File: config.mk
export PLATFORM = asap7
export DESIGN_NAME = seq_alu
export DESIGN_NICKNAME = d
export VERILOG_FILES = /design/src/rtl/seq_alu_pkg.sv /design/src/rtl/seq_alu_iter.sv /design/src/rtl/seq_alu.sv
export SDC_FILE = /design/constraint.sdc
export NUM_CORES = 1
export LEC_CHECK = 0
export BUFFER_PORTS_ARGS = -buffer_cell BUFx2_ASAP7_75t_R
export CAP_MARGIN = 15
export CELL_PAD_IN_SITES_DETAIL_PLACEMENT = 0
export CELL_PAD_IN_SITES_GLOBAL_PLACEMENT = 2
export CORE_UTILIZATION = 40
export CORNER = TC
export DETAILED_ROUTE_END_ITERATION = 8
export PLACE_DENSITY = 0.84
export SYNTH_ARGS = -nofsm -noshare
export SYNTH_HDL_FRONTEND = slang
export SYNTH_SLANG_ARGS = --single-unit
File: constraint.sdc
# times in ps, capacitances in fF
create_clock -name clk -period 690 [get_ports clk]
set_input_delay 138 -clock clk [delete_from_list [all_inputs] [get_ports clk]]
set_output_delay 138 -clock clk [all_outputs]
set_load 0.5 [all_outputs]
File: src/rtl/seq_alu_pkg.sv
// -----------------------------------------------------------------------------
// seq_alu_pkg
//   Definitions shared by the sequential ALU and its iterative datapath.
//   - Opcode encodings for op[4:0] (OP_ADD .. OP_SHL). Any other value is
//     reported as unknown.
//   - Bit positions inside the 8-bit o_flags vector.
//   - State encoding of the top-level control FSM.
// -----------------------------------------------------------------------------
package seq_alu_pkg;

    localparam logic [4:0] OP_ADD  = 5'd0;
    localparam logic [4:0] OP_SUB  = 5'd1;
    localparam logic [4:0] OP_MUL  = 5'd2;
    localparam logic [4:0] OP_DIV  = 5'd3;
    localparam logic [4:0] OP_CMP  = 5'd4;
    localparam logic [4:0] OP_AND  = 5'd5;
    localparam logic [4:0] OP_OR   = 5'd6;
    localparam logic [4:0] OP_XOR  = 5'd7;
    localparam logic [4:0] OP_NOT  = 5'd8;
    localparam logic [4:0] OP_NAND = 5'd9;
    localparam logic [4:0] OP_NOR  = 5'd10;
    localparam logic [4:0] OP_XNOR = 5'd11;
    localparam logic [4:0] OP_ZZ   = 5'd12;
    localparam logic [4:0] OP_SHR  = 5'd13;
    localparam logic [4:0] OP_SHL  = 5'd14;

    // o_flags = {2'b0, UNKNWN, DIV0, EQ, GT, UNDERFLOW, OVERFLOW}
    localparam int FLG_OVF  = 0;
    localparam int FLG_UNF  = 1;
    localparam int FLG_GT   = 2;
    localparam int FLG_EQ   = 3;
    localparam int FLG_DIV0 = 4;
    localparam int FLG_UNK  = 5;

    typedef enum logic [1:0] {
        ST_IDLE = 2'd0,
        ST_BUSY = 2'd1,
        ST_DONE = 2'd2
    } state_e;

endpackage

File: src/rtl/seq_alu_iter.sv
// -----------------------------------------------------------------------------
// seq_alu_iter
//   Iterative multiply / divide datapath, one bit per clock.
//   MUL: right-shifting shift-add. {hi, lo} starts as {0, b}; each step adds
//        a into hi when lo[0] is set and shifts the pair right by one.
//   DIV: restoring shift-subtract. hi is the partial remainder, lo starts as
//        the dividend and collects quotient bits from the right.
//   The run lasts BITS cycles after the start edge. done is asserted during
//   the last step, and res_hi/res_lo present the values being written on
//   that edge, so the caller can capture the final result on the same edge.
// Ports:
//   clk, rst_n   clock, asynchronous active-low reset
//   start        load operands and begin a run (ignored mid-run by design
//                of the caller, which only starts from idle)
//   is_div       1 = divide, 0 = multiply (sampled with start)
//   op_a, op_b   operands (sampled with start); DIV computes op_a / op_b
//   done         last step in progress this cycle
//   res_hi       MUL: high product half; DIV: remainder
//   res_lo       MUL: low product half;  DIV: quotient
// -----------------------------------------------------------------------------
module seq_alu_iter #(
    parameter int BITS      = 8,
    parameter int LOG2_BITS = 3
) (
    input  logic            clk,
    input  logic            rst_n,
    input  logic            start,
    input  logic            is_div,
    input  logic [BITS-1:0] op_a,
    input  logic [BITS-1:0] op_b,
    output logic            done,
    output logic [BITS-1:0] res_hi,
    output logic [BITS-1:0] res_lo
);

    localparam int CNT_W = LOG2_BITS + 1;

    logic [BITS-1:0]  hi_q, hi_d;
    logic [BITS-1:0]  lo_q, lo_d;
    logic [BITS-1:0]  opnd_q, opnd_d;
    logic [CNT_W-1:0] cnt_q, cnt_d;
    logic             div_q, div_d;

    logic [BITS:0]    mul_sum;
    logic [BITS:0]    trial;

    always_comb begin
        hi_d   = hi_q;
        lo_d   = lo_q;
        opnd_d = opnd_q;
        cnt_d  = cnt_q;
        div_d  = div_q;

        mul_sum = {1'b0, hi_q} + (lo_q[0] ? {1'b0, opnd_q} : '0);
        // Shift the next dividend bit into the remainder and try the
        // subtraction; bit BITS of the difference is the borrow.
        trial   = {hi_q, lo_q[BITS-1]} - {1'b0, opnd_q};

        if (start) begin
            hi_d   = '0;
            lo_d   = is_div ? op_a : op_b;
            opnd_d = is_div ? op_b : op_a;
            cnt_d  = CNT_W'(BITS);
            div_d  = is_div;
        end else if (cnt_q != '0) begin
            cnt_d = cnt_q - CNT_W'(1);
            if (div_q) begin
                if (!trial[BITS]) begin
                    hi_d = trial[BITS-1:0];
                    lo_d = {lo_q[BITS-2:0], 1'b1};
                end else begin
                    // Remainder is below the divisor, so its MSB is zero
                    // and dropping it loses nothing.
                    hi_d = {hi_q[BITS-2:0], lo_q[BITS-1]};
                    lo_d = {lo_q[BITS-2:0], 1'b0};
                end
            end else begin
                hi_d = mul_sum[BITS:1];
                lo_d = {mul_sum[0], lo_q[BITS-1:1]};
            end
        end
    end

    always_ff @(posedge clk or negedge rst_n) begin
        if (!rst_n) begin
            hi_q   <= '0;
            lo_q   <= '0;
            opnd_q <= '0;
            cnt_q  <= '0;
            div_q  <= 1'b0;
        end else begin
            hi_q   <= hi_d;
            lo_q   <= lo_d;
            opnd_q <= opnd_d;
            cnt_q  <= cnt_d;
            div_q  <= div_d;
        end
    end

    assign done   = (cnt_q == CNT_W'(1));
    assign res_hi = hi_d;
    assign res_lo = lo_d;

endmodule

File: src/rtl/seq_alu.sv
// -----------------------------------------------------------------------------
// seq_alu
//   Multi-cycle handshaked ALU. MUL and DIV (b != 0) run BITS cycles in
//   seq_alu_iter; every other op is computed combinationally from the inputs
//   and registered on the accept edge. Results are held until consumed.
//   Handshake: an op is accepted on a rising edge with in_valid && in_ready;
//   a result is consumed on a rising edge with out_valid && out_ready.
//   in_ready is high in IDLE, and in DONE while out_ready is high, so a new
//   op can replace a consumed result on the same edge.
// Ports:
//   clk, rst_n          clock, asynchronous active-low reset
//   in_valid/in_ready   input handshake for a, b, op
//   a, b                operands (b is also the shift amount)
//   op                  [4:0] opcode, [7:5] modifier flags
//   out_valid/out_ready output handshake for z, o_flags
//   z                   result
//   o_flags             {2'b0, UNKNWN, DIV0, EQ, GT, UNDERFLOW, OVERFLOW}
// Configuration:
//   SEQ_ALU_MULHI_EN    when defined, MUL with op[5]=1 returns the high half
//                       of the product (OVERFLOW then reads 0).
// -----------------------------------------------------------------------------
module seq_alu
    import seq_alu_pkg::*;
#(
    parameter int BITS      = 8,
    parameter int LOG2_BITS = 3
) (
    input  logic            clk,
    input  logic            rst_n,
    input  logic            in_valid,
    output logic            in_ready,
    input  logic [BITS-1:0] a,
    input  logic [BITS-1:0] b,
    input  logic [7:0]      op,
    output logic            out_valid,
    input  logic            out_ready,
    output logic [BITS-1:0] z,
    output logic [7:0]      o_flags
);

    if (LOG2_BITS != $clog2(BITS) || BITS < 4) begin : g_bad_param
        $error("seq_alu: BITS must be >= 4 and LOG2_BITS must equal $clog2(BITS)");
    end

    localparam logic [BITS-1:0] BITS_V = BITS'(BITS);

    state_e          state_q, state_d;
    logic [BITS-1:0] z_q, z_d;
    logic [7:0]      flags_q, flags_d;
    logic            div_q, div_d;
`ifdef SEQ_ALU_MULHI_EN
    logic            mulhi_q, mulhi_d;
`endif

    logic            accept;
    logic            iter_op;
    logic            iter_start;
    logic            iter_done;
    logic [BITS-1:0] iter_hi;
    logic [BITS-1:0] iter_lo;

    // Single-cycle datapath
    logic [BITS-1:0]   alu_z;
    logic [7:0]        alu_flags;
    logic [BITS:0]     add_w;
    logic [BITS-1:0]   rot_amt;
    logic [2*BITS-1:0] shl_w, shr_w, rotl_w, rotr_w;
    logic [2:0]        mods;
    logic              a_gt_b, a_lt_b, a_eq_b;

    always_comb begin
        alu_z     = '0;
        alu_flags = '0;
        mods      = op[7:5];
        a_gt_b    = (a > b);
        a_lt_b    = (a < b);
        a_eq_b    = (a == b);
        add_w     = {1'b0, a} + {1'b0, b};
        rot_amt   = b % BITS_V;
        // Shifting inside a double-width word leaves the bits pushed out in
        // the other half, which gives the lost-bit flag directly.
        shl_w     = {{BITS{1'b0}}, a} << b;
        shr_w     = {a, {BITS{1'b0}}} >> b;
        rotl_w    = {a, a} << rot_amt;
        rotr_w    = {a, a} >> rot_amt;

        case (op[4:0])
            OP_ADD: begin
                alu_z              = add_w[BITS-1:0];
                alu_flags[FLG_OVF] = add_w[BITS];
            end
            OP_SUB: begin
                alu_z              = a - b;
                alu_flags[FLG_UNF] = a_lt_b;
            end
            OP_MUL: begin
                // Always iterative; never reaches this result path.
                alu_z = '0;
            end
            OP_DIV: begin
                // Only b == 0 completes here.
                alu_z               = '0;
                alu_flags[FLG_DIV0] = 1'b1;
            end
            OP_CMP: begin
                // "greater or less" and "always" select nothing.
                if (mods != 3'b011 && mods != 3'b111) begin
                    alu_z[0] = (mods[0] && a_gt_b) || (mods[1] && a_lt_b) ||
                               (mods[2] && a_eq_b);
                end
                alu_flags[FLG_GT] = a_gt_b;
                alu_flags[FLG_EQ] = a_eq_b;
            end
            OP_AND:  alu_z = a & b;
            OP_OR:   alu_z = a | b;
            OP_XOR:  alu_z = a ^ b;
            OP_NOT:  alu_z = ~a;
            OP_NAND: alu_z = ~(a & b);
            OP_NOR:  alu_z = ~(a | b);
            OP_XNOR: alu_z = ~(a ^ b);
            OP_ZZ: begin
                if (op[7]) begin
                    alu_z = {a[0], a[BITS-1:1] ^ {(BITS-1){a[0]}}};
                end else begin
                    alu_z = {a[BITS-2:0] ^ {(BITS-1){a[BITS-1]}}, a[BITS-1]};
                end
            end
            OP_SHR: begin
                if (op[5]) begin
                    alu_z = rotr_w[BITS-1:0];
                end else if (b >= BITS_V) begin
                    alu_z              = '0;
                    alu_flags[FLG_UNF] = |a;
                end else begin
                    alu_z              = shr_w[2*BITS-1:BITS];
                    alu_flags[FLG_UNF] = |shr_w[BITS-1:0];
                end
            end
            OP_SHL: begin
                if (op[5]) begin
                    alu_z = rotl_w[2*BITS-1:BITS];
                end else if (b >= BITS_V) begin
                    alu_z              = '0;
                    alu_flags[FLG_OVF] = |a;
                end else begin
                    alu_z              = shl_w[BITS-1:0];
                    alu_flags[FLG_OVF] = |shl_w[2*BITS-1:BITS];
                end
            end
            default: begin
                alu_z              = '0;
                alu_flags[FLG_UNK] = 1'b1;
            end
        endcase
    end

    assign in_ready  = (state_q == ST_IDLE) || ((state_q == ST_DONE) && out_ready);
    assign accept    = in_valid && in_ready;
    assign iter_op   = (op[4:0] == OP_MUL) || ((op[4:0] == OP_DIV) && (b != '0));
    assign out_valid = (state_q == ST_DONE);
    assign z         = z_q;
    assign o_flags   = flags_q;

    // Control FSM
    always_comb begin
        state_d    = state_q;
        z_d        = z_q;
        flags_d    = flags_q;
        div_d      = div_q;
        iter_start = 1'b0;
`ifdef SEQ_ALU_MULHI_EN
        mulhi_d    = mulhi_q;
`endif

        case (state_q)
            ST_IDLE: begin
                state_d = ST_IDLE;
            end
            ST_BUSY: begin
                if (iter_done) begin
                    state_d = ST_DONE;
                    flags_d = '0;
                    if (div_q) begin
                        z_d = iter_lo;
                    end else begin
`ifdef SEQ_ALU_MULHI_EN
                        z_d              = mulhi_q ? iter_hi : iter_lo;
                        flags_d[FLG_OVF] = !mulhi_q && (iter_hi != '0);
`else
                        z_d              = iter_lo;
                        flags_d[FLG_OVF] = (iter_hi != '0);
`endif
                    end
                end
            end
            ST_DONE: begin
                if (out_ready) begin
                    state_d = ST_IDLE;
                end
            end
            default: begin
                state_d = ST_IDLE;
            end
        endcase

        // A new op may be taken from IDLE, or from DONE on the edge the
        // previous result is consumed.
        if (accept) begin
            if (iter_op) begin
                state_d    = ST_BUSY;
                iter_start = 1'b1;
                div_d      = (op[4:0] == OP_DIV);
`ifdef SEQ_ALU_MULHI_EN
                mulhi_d    = op[5];
`endif
            end else begin
                state_d = ST_DONE;
                z_d     = alu_z;
                flags_d = alu_flags;
            end
        end
    end

    always_ff @(posedge clk or negedge rst_n) begin
        if (!rst_n) begin
            state_q <= ST_IDLE;
            z_q     <= '0;
            flags_q <= '0;
            div_q   <= 1'b0;
`ifdef SEQ_ALU_MULHI_EN
            mulhi_q <= 1'b0;
`endif
        end else begin
            state_q <= state_d;
            z_q     <= z_d;
            flags_q <= flags_d;
            div_q   <= div_d;
`ifdef SEQ_ALU_MULHI_EN
            mulhi_q <= mulhi_d;
`endif
        end
    end

    seq_alu_iter #(
        .BITS      (BITS),
        .LOG2_BITS (LOG2_BITS)
    ) u_iter (
        .clk    (clk),
        .rst_n  (rst_n),
        .start  (iter_start),
        .is_div (op[4:0] == OP_DIV),
        .op_a   (a),
        .op_b   (b),
        .done   (iter_done),
        .res_hi (iter_hi),
        .res_lo (iter_lo)
    );

endmodule
==> impl_results.md, run 1 <==
- Largest cells by area after synthesis: DFFASRHQNx1 (18%), AO21x1 (9.2%), XNOR2x2 (5.3%)
- Pwr Density: ~6700 nW/um^2
- Pwr Total: roughly 700 uW
- CP Launch Type: register
- Share of layout cells above drive strength 1: a little over a third
- Routability congestion estimate from global placement: 0.5857
- First-pass GRT wire length: about 4.0 mm
- Max VDD drop: 3.224 mV
- Count leader, synth: AO21x1
- Vias in the first global route: just under 7000
- Post-CTS setup buffer count: 0
- Routed wl M4: around 320 um
- DRC: 0
- # clock sinks: 47
- Internal power: slightly below 400 uW
- Area growth from synthesis to layout: 4.689%
- WP data required: between 700 and 800 ps
- Die Ht: ~18 um
- PnR worst setup slack: ~140 ps
- Clk_skew: approximately 4 ps
- Arr. time, crit path: between 600 and 700 ps
- Status: finished, final reports clean
- Worst Setup End Kind: register
- Clock-pin slew on the worst setup and hold paths: around 28 ps
- DRT iter0 DRCs: about 290
- Comb power frac: roughly 70%
- Cts hold-fix bufs: 0
- Final Cell Area: 100.9 um^2
- Later-pin clock latency in the skew report: between 50 and 60 ps
- Register bit total from synthesis: 47
- Routed length per instance: ~2.7 um
- Final nets: between 900 and 1000
- Core footprint: ~240 um^2
- Sw frac: a little over two fifths
- Mapped Avg Cell Area: about 0.11 um^2
- CP max-delay cell: DFFASRHQNx1
- Period Utilization, post-route: between 70% and 80%
- Share of async-settable or async-resettable flops after synthesis: 100.0%
- Row count: 57
- Synthesis Warnings: 1
- RSZ-0062 raised after global routing: no
- Max clock buf depth: 2
- R2R setup slack: about 140 ps
- WS Path Type: register to register
- Post-Syn Area: about 96 um^2
- WL final: 2.669 mm
- Crit path largest cell delay: slightly below 100 ps
- IO Port Bufs: 45
- Register area share after synthesis: 18.48%
- CTS buffer count: 5
- Final hold violations: 0
- Leakage: roughly 75 nW
- Non-filler instance count after layout: around 1000
- Total number of H-tree levels: 2
- Distinct cells, synth: 48
- Prevailing post-synth register cell: DFFASRHQNx1
- Top cell type's share of synthesized area: between 10% and 20%
- Final setup fails: 0
- Gr usage total: between 10% and 20%
- Largest fanout on the critical path: 10
- Max Freq: between 1500 and 2000 MHz
- M2 wire length: around 1.1 mm
- Die X: between 15 and 20 um
- WL M3: approximately 1.2 mm
- Synth Instances: 841
- Area of the die: slightly above 300 um^2
- CTS tree: done
- IO Count: 46
- Via density: around 8.3
- Post-synth top area cell: DFFASRHQNx1
- # diodes: 0
- Grt ovf: 0
- Switching power total: between 200 and 300 uW
- Final min period: 550.6 ps
- Drt pass-1 iters: 4
- Slew of the pin with the lowest slew margin: ~210 ps
- Slew headroom: 33.62%
- Initial core utilization: 40.42%
- Dpl hpwl: 2.049 mm
- Largest net degree at the start of global routing: 48
- # placed instances: a little under 1000
- CP cell instances: INVx1, AND2x2, FAx1, MAJx2, OA211x2, OR3x1, AO33x2, OR4x1, OA211x2, AO211x2, OR4x1, AO21x2
- Final ANT Viol Nets: 0
- Vias after detailed routing: 8172
- Max capacitance violation total: 0
- Top post-synthesis cells by count: AO21x1 (101), INVx1 (77), BUFx2 (65)
- Part of the power in registers: 23.1%
- Final Max Slew Viols: 0
- Post-CTS sizing: 0
- Clock power frac: between 7 and 8%
- Hold Path Class: register to register
- Pre-CTS setup slack: between 90 and 100 ps
- CTS Root Cell: BUFx4
- DP Area: 99.96 um^2
- Setup TNS: 0 ps
-- through the flow --
| stage | hold WS, ps | util, % |
|---|---|---|
| after global placement | 64.42 | 41.91 |
| final | 62.64 | 42.31 |
| after floorplan | 62.49 | - |
| after CTS | 63.54 | 42.31 |
| after detailed placement | 64.82 | 41.91 |
| after global routing | 65.56 | 42.31 |
-- state kept, by name, summed over array words and instances, names as in the netlist --
| name | flops |
|---|---|
| u_iter.lo_q | 8 |
| div_q | 1 |
| u_iter.hi_q | 8 |
| u_iter.opnd_q | 8 |
| z | 8 |
| o_flags | 8 |
| state_q | 2 |
| u_iter.cnt_q | 4 |
-- layout make-up --
| cell class | count | area (um^2) |
|---|---|---|
| clock inverters | 1 | 0.07290 |
| clock buffers | 7 | 0.8894 |
| inverters | 79 | 3.485 |
| fillers | 1307 | 137.6 |
| repair buffers | 56 | 4.243 |
| multi-input cells | 639 | 69.04 |
| flip-flops and latches | 47 | 17.82 |
| tie cells | 47 | 2.056 |
| well taps | 114 | 3.324 |
-- kinds of logic (layout without fill, tap and decap cells) --
| family | count (synthesis) | after routing | synth area share, % |
|---|---|---|---|
| AO/OA/AOI/OAI | 287 | 287 | 33.36 |
| AND/OR/NAND/NOR | 275 | 275 | 25.70 |
| buffers and inverters | 154 | 143 | 9.861 |
| XOR/XNOR | 49 | 49 | 8.212 |
| flip-flops | 47 | 47 | 18.48 |
| adder cells (fa/ha/maj) | 28 | 28 | 4.341 |
| other | 1 | 47 | 0.04537 |
-- critical path, delay by kind of cell, from the launching register on --
family,cells,cell delay [ps]
compound gates,5,180
fa+ha+maj,2,71
buf+inv,1,31
flops,1,99
simple gates,4,163
-- final timing paths --
path / start / end / cells after the start
setup / recovery: u_iter.opnd_q[0] / o_flags[0] / 12
hold / removal: o_flags[6] / o_flags[6] / 2
setup reg to reg: u_iter.opnd_q[0] / o_flags[0] / 12
hold reg to reg: o_flags[6] / o_flags[6] / 2
max in group asynchronous: rst_n / u_iter.opnd_q[5] / 1
min in group asynchronous: rst_n / u_iter.cnt_q[2] / 1
-- cell usage in the layout (no fill, tap or decap), types with 6 or more instances in the layout --
cell	n
AOI21x1	12
AO32x1	27
OA211x2	37
AO21x1	101
XNOR2x2	32
BUFx2	45
AND3x1	40
AOI211x1	6
DFFASRHQNx1	47
AND4x1	8
XOR2x2	13
OR3x1	33
TIEHIx1	47
OR4x1	14
AO221x1	14
NOR2x1	44
OA21x2	47
NAND2x1	42
FAx1	7
AND2x2	58
INVx1	77
OAI21x1	11
MAJx2	21
BUFx3	11
OR2x2	27
-- per-layer routing --
layer / global-route usage, % / part of all wire [%] / vias up
M1: - / - / 2994
M2: 27.09 / 41 / 4565
M3: 19.34 / 46 / 579
M4: 2.823 / 12 / 34
M5: 1.261 / 1.2 / 0
M6: 0 / 0 / 0
M7: 0 / 0 / -
-- power by group through the flow --
| stage | Combinational, mW | Clock [mW] | Sequential [mW] |
|---|---|---|---|
| 2_1_floorplan | 0.464 | 0 | 0.133 |
| 3_3_place_gp | 0.468 | 0 | 0.160 |
| 3_5_place_dp | 0.469 | 0 | 0.159 |
| 4_1_cts | 0.470 | 0.0524 | 0.157 |
| 5_1_grt | 0.491 | 0.0547 | 0.160 |
| 6_report | 0.471 | 0.0519 | 0.157 |
(Power assumes the default switching activity.)
==> run 2, diff against run 1 <==
- CORE_UTILIZATION: 40 -> 36
- PLACE_DENSITY: 0.84 -> 0.8
- clock period: 690 -> 460 ps (I/O delays scaled with it)
==> run 2 against run 1 <==
The run now ends with negative setup slack unresolved. First-iteration DRC count shrank 7.3%. Clock skew grew 0.52 ps. Fmax grew 19%. Sequential power grew 36%. Power grew 62%. Critical endpoint unchanged. Largest cell class unchanged.
==> impl_results.md, run 2 (synthesized netlist as in run 1, its figures left out) <==
- Status: finished, violations left
- Failing checks: negative setup slack
- Vias after detailed routing: roughly 8600
- Routed length per instance: about 2.6 um
- # clock sinks: 47
- Share of layout cells above drive strength 1: approximately 42%
- Leakage: roughly 85 nW
- Clk_skew: around 4.5 ps
- Largest fanout on the critical path: 5
- Pre-CTS setup slack: -33.43 ps
- Non-filler instance count after layout: 1069
- Slew of the pin with the lowest slew margin: 211.5 ps
- Fill cells: 1439
- Max capacitance violation total: 0
- Max clock buf depth: 2
- DRT iter0 DRCs: 267
- Via density: 8.034
- Max VDD drop: between 4 and 5 mV
- Hold Path Class: input port to register
- PnR worst setup slack: -2.002 ps
- Final Max Slew Viols: 0
- Vias in the first global route: 7256
- Drt pass-1 iters: 4
- Gr usage total: 9.825%
- Initial core utilization: roughly 36%
- CTS tree: done
- WS Path Type: register to register
- Grt ovf: 0
- Final nets: 983
- Final min period: about 460 ps
- Dpl hpwl: between 2 and 2.5 mm
- # diodes: 0
- Area growth from synthesis to layout: 12.10%
- DP Area: 107.0 um^2
- CP Launch Type: register
- Slew headroom: between 30% and 40%
- Period Utilization, post-route: 100.4%
- Final hold violations: 0
- Max Freq: between 2000 and 2500 MHz
- CTS buffer count: 5
- First-pass GRT wire length: 4.232 mm
- Core footprint: 264.2 um^2
- Final Cell Area: around 110 um^2
- # placed instances: about 1100
- Pwr Density: a little over 10000 nW/um^2
- Die X: between 15 and 20 um
- IO Count: 46
- DRC: 0
- IO Port Bufs: 45
- Die Ht: about 18 um
- Clock-pin slew on the worst setup and hold paths: around 29 ps
- Arr. time, crit path: 521 ps
- CTS Root Cell: BUFx4
- Final ANT Viol Nets: 0
- WL final: roughly 2.8 mm
- Commonest non-fill, non-tap cell in the layout: AO21x1
- Routability congestion estimate from global placement: 0.6216
- Row count: 60
- Post-Route Utilization: approximately two fifths
- WP data required: about 520 ps
- Total number of H-tree levels: 2
- Worst Setup End Kind: register
- Later-pin clock latency in the skew report: between 60 and 70 ps
- Cts hold-fix bufs: 0
- Final setup fails: 1
- Area of the die: ~340 um^2
- Most frequent cells in the layout: AO21x1 (101), BUFx3 (79), INVx1 (73)
- Largest net degree at the start of global routing: between 40 and 50
- RSZ-0062 raised after global routing: yes
## run 2: path summary, 6_finish.rpt
kind	from	end	slack (ps)	cells past startpoint
hold reg to reg	o_flags[7]	o_flags[7]	62	2
hold / removal	out_ready	state_q[1]	58	3
setup / recovery	u_iter.opnd_q[0]	o_flags[0]	-2	12
max in group asynchronous	rst_n	u_iter.hi_q[3]	349	1
min in group asynchronous	rst_n	u_iter.hi_q[7]	70	1
setup reg to reg	u_iter.opnd_q[0]	o_flags[0]	-2	12
## run 2: final cells by class
| type | instances | area [um^2] | area share [%] |
|---|---|---|---|
| multi-input combinational | 639 | 69.23 | 64.06 |
| tie | 47 | 2.056 | 1.902 |
| clock buffer | 7 | 0.8894 | 0.8230 |
| timing repair buffer | 129 | 10.92 | 10.11 |
| sequential | 47 | 17.82 | 16.49 |
| inverter | 79 | 3.587 | 3.319 |
| clock inverter | 1 | 0.07290 | 0.06746 |
| tap | 120 | 3.499 | 3.238 |
## run 2: what timing repair did
action | 4_1_cts | 5_1_grt
setup buffers | 0 | 1
resized for setup | 1 | 0
endpoints found under the hold margin | 0 | 0
endpoints found under the setup margin | 1 | 1
## run 2: critical path: stages, from the launching register on
cell,delay (ps)
DFFASRHQNx1,75
INVx4,14
AND2x4,20
FAx1,22
MAJx2,39
OA211x2,37
OR3x2,44
AO33x2,46
OR4x1,33
OA211x2,42
AO211x2,25
OR4x1,36
AO21x2,26
## run 2: metrics by stage
step / power (mW) / hold slack [ps] / setup TNS, ps
after floorplan: 0.9009 / 62.49 / -22.31
after global placement: 1.023 / 64.13 / -64.28
after detailed placement: 1.024 / 64.36 / -79.05
after CTS: 1.103 / 56.56 / 0
after global routing: 1.148 / 56.77 / -8.050
final: 1.105 / 58.21 / -2.002
## run 2: where the power goes
group / internal (mW) / switching [mW]
clock: 0.0370 / 0.0411
sequential: 0.165 / 0.0479
combinational: 0.441 / 0.372
## run 2: metal layers
layer	routed length [um]	GRT usage (%)
M7	0	0
M6	0	0
M5	33	1.206
M4	297	2.026
M3	1278	18.09
M2	1192	26.75
==> run 3, diff against run 2 <==
- CORE_UTILIZATION: 36 -> 29
- PLACE_DENSITY: 0.8 -> 0.67
==> run 3 against run 2 <==
The run still ends with negative setup slack unresolved. Register-to-register slack worse by 7 ps. Critical path depth unchanged. Flip-flop and latch count stayed put. Routed wire length rose by 8.2%. Combinational power is 0.9% higher. Via count is essentially flat. Largest cell class unchanged. Largest power group unchanged. Highest routed layer unchanged.
==> impl_results.md, run 3 (synthesized netlist as in run 1, its figures left out) <==
- RSZ-0062 raised after global routing: yes
- Final hold violations: 0
- Sw frac: a little over two fifths
- Leakage: roughly 85 nW
- Final setup fails: 1
- Largest net degree at the start of global routing: 48
- CTS buffer count: 5
- Later-pin clock latency in the skew report: around 62 ps
- CTS tree: done
- WL final: 3.033 mm
- Initial core utilization: 29.28%
- DRC: 0
- Die X: approximately 20 um
- PnR worst setup slack: -8.605 ps
- Switching power total: roughly 460 uW
- CTS Root Cell: BUFx4
- Dpl hpwl: between 2 and 2.5 mm
- Slew of the pin with the lowest slew margin: 215.8 ps
- Core footprint: 329.2 um^2
- Internal power: about 650 uW
- Routability congestion estimate from global placement: ~0.60
- Worst Setup End Kind: register
- Drt pass-1 iters: 4
- Max VDD drop: 2.831 mV
- Reg area: 17.82 um^2
- Final Cell Area: approximately 110 um^2
- DRT iter0 DRCs: between 200 and 250
- Clock-pin slew on the worst setup and hold paths: around 29 ps
- Final Max Slew Viols: 0
- Multi-input logic area: roughly 69 um^2
- Die Ht: 20.23 um
- Max clock buf depth: 2
- Slew headroom: 32.57%
- CP Launch Type: register
- Final nets: slightly below 1000
- Routed length per instance: 2.788 um
- Final ANT Viol Nets: 0
- Fill cells: approximately 1700
- Hold Crit Start: out_ready
- # placed instances: around 1100
- Share of layout cells above drive strength 1: a little over two fifths
- Non-filler instance count after layout: 1088
- WS Path Type: register to register
- Failing checks: negative setup slack
- Total number of H-tree levels: 2
- Vias in the first global route: 7300
- Commonest non-fill, non-tap cell in the layout: AO21x1
- Max capacitance violation total: 0
- Area growth from synthesis to layout: 13.07%
- Comb power frac: between 70% and 80%
- Reg-to-reg startpoint: u_iter.opnd_q[0]
- Critical Path Source: u_iter.opnd_q[0]
- Vias after detailed routing: about 8600
- Hold Path Class: input port to register
- Area of the die: 409.3 um^2
- Final min period: roughly 470 ps
- Pwr Total: ~1.1 mW
- IO Count: 46
- # clock sinks: 47
- Pre-CTS setup slack: -37.86 ps
- Grt ovf: 0
- Clk_skew: about 5.0 ps
- Status: finished, violations left
- First-pass GRT wire length: 4.445 mm
- Clock power frac: between 6 and 7%
- Pwr Density: around 10000 nW/um^2
- Period Utilization, post-route: 101.9%
- Largest fanout on the critical path: 6
- IO Port Bufs: 45
- DP Area: 107.9 um^2
- Max Freq: approximately 2100 MHz
- # diodes: 0
- WP data required: roughly 520 ps
- Arr. time, crit path: 527 ps
- Gr usage total: under 10%
- Via density: just under 8
- Most frequent cells in the layout: AO21x1 (101), BUFx3 (83), INVx1 (73)
- Row count: 67
- Part of the power in registers: about a fifth
[run 3: changes by cell type in the layout (fill, tap and decap cells not counted)]
cell / change
BUFx10: -1
BUFx2: +1
BUFx3: +4
BUFx6f: +1
BUFx8: +1
INVx3: -1
NAND2x1: -1
NAND2x2: +1
[run 3: path summary, 6_finish.rpt]
check | slack (ps) | endpoint | depth (start not counted)
worst max-delay path | -9 | o_flags[0] | 12
worst min-delay path | 59 | state_q[1] | 3
worst max register to register | -9 | o_flags[0] | 12
worst min register to register | 63 | o_flags[7] | 2
max in group asynchronous | 350 | o_flags[2] | 1
min in group asynchronous | 69 | u_iter.hi_q[6] | 1
[run 3: what timing repair did]
item | in CTS | in global routing
hold buffers | 0 | 0
hold endpoints to repair | 0 | 0
setup buffers | 1 | 0
gates cloned | 0 | 0
pin swaps | 1 | 1
endpoints found under the setup margin | 1 | 1
resized for setup | 2 | 0
[run 3: critical path, stage by stage, from the launching register on]
cell         delay [ps]
DFFASRHQNx1          76
INVx4                14
AND2x4               21
FAx1                 23
MAJx2                39
OA211x2              36
OR3x2                47
AO33x2               47
OR4x1                33
OA211x2              40
AO211x2              24
OR4x1                37
AO21x2               26
[run 3: power groups by stage]
| stage | Clock (mW) | Sequential, mW | Combinational, mW |
|---|---|---|---|
| floorplan | 0 | 0.201 | 0.700 |
| global placement | 0 | 0.216 | 0.814 |
| detailed placement | 0 | 0.215 | 0.815 |
| CTS | 0.0779 | 0.212 | 0.822 |
| global route | 0.0824 | 0.216 | 0.857 |
| finish | 0.0771 | 0.212 | 0.821 |
[run 3: area by class of cell]
| class | instances | area share, % |
|---|---|---|
| multi-input cells | 639 | 63.56 |
| flip-flops and latches | 47 | 16.35 |
| repair buffers | 134 | 10.47 |
| well taps | 134 | 3.585 |
| inverters | 79 | 3.291 |
| tie cells | 47 | 1.886 |
| clock buffers | 8 | 0.8561 |
[run 3: stage by stage]
stage / utilization (%) / setup TNS [ps] / hold slack (ps)
6_report: 33.11 / -8.605 / 58.95
4_1_cts: 33.11 / -9.629 / 57.10
3_5_place_dp: 32.78 / -96.29 / 64.66
2_1_floorplan: - / -22.31 / 62.49
3_3_place_gp: 32.78 / -89.12 / 64.13
5_1_grt: 33.11 / -19.96 / 57.88
[run 3: per-layer routing]
metal  global-route usage [%]  vias up  wire length (um)
M1                          -     3151                 -
M2                      23.43     4882              1350
M3                      16.16      534              1368
M4                      2.182       28               285
M5                     0.9544        0                28
M6                          0        0                 0
M7                          0        -                 0
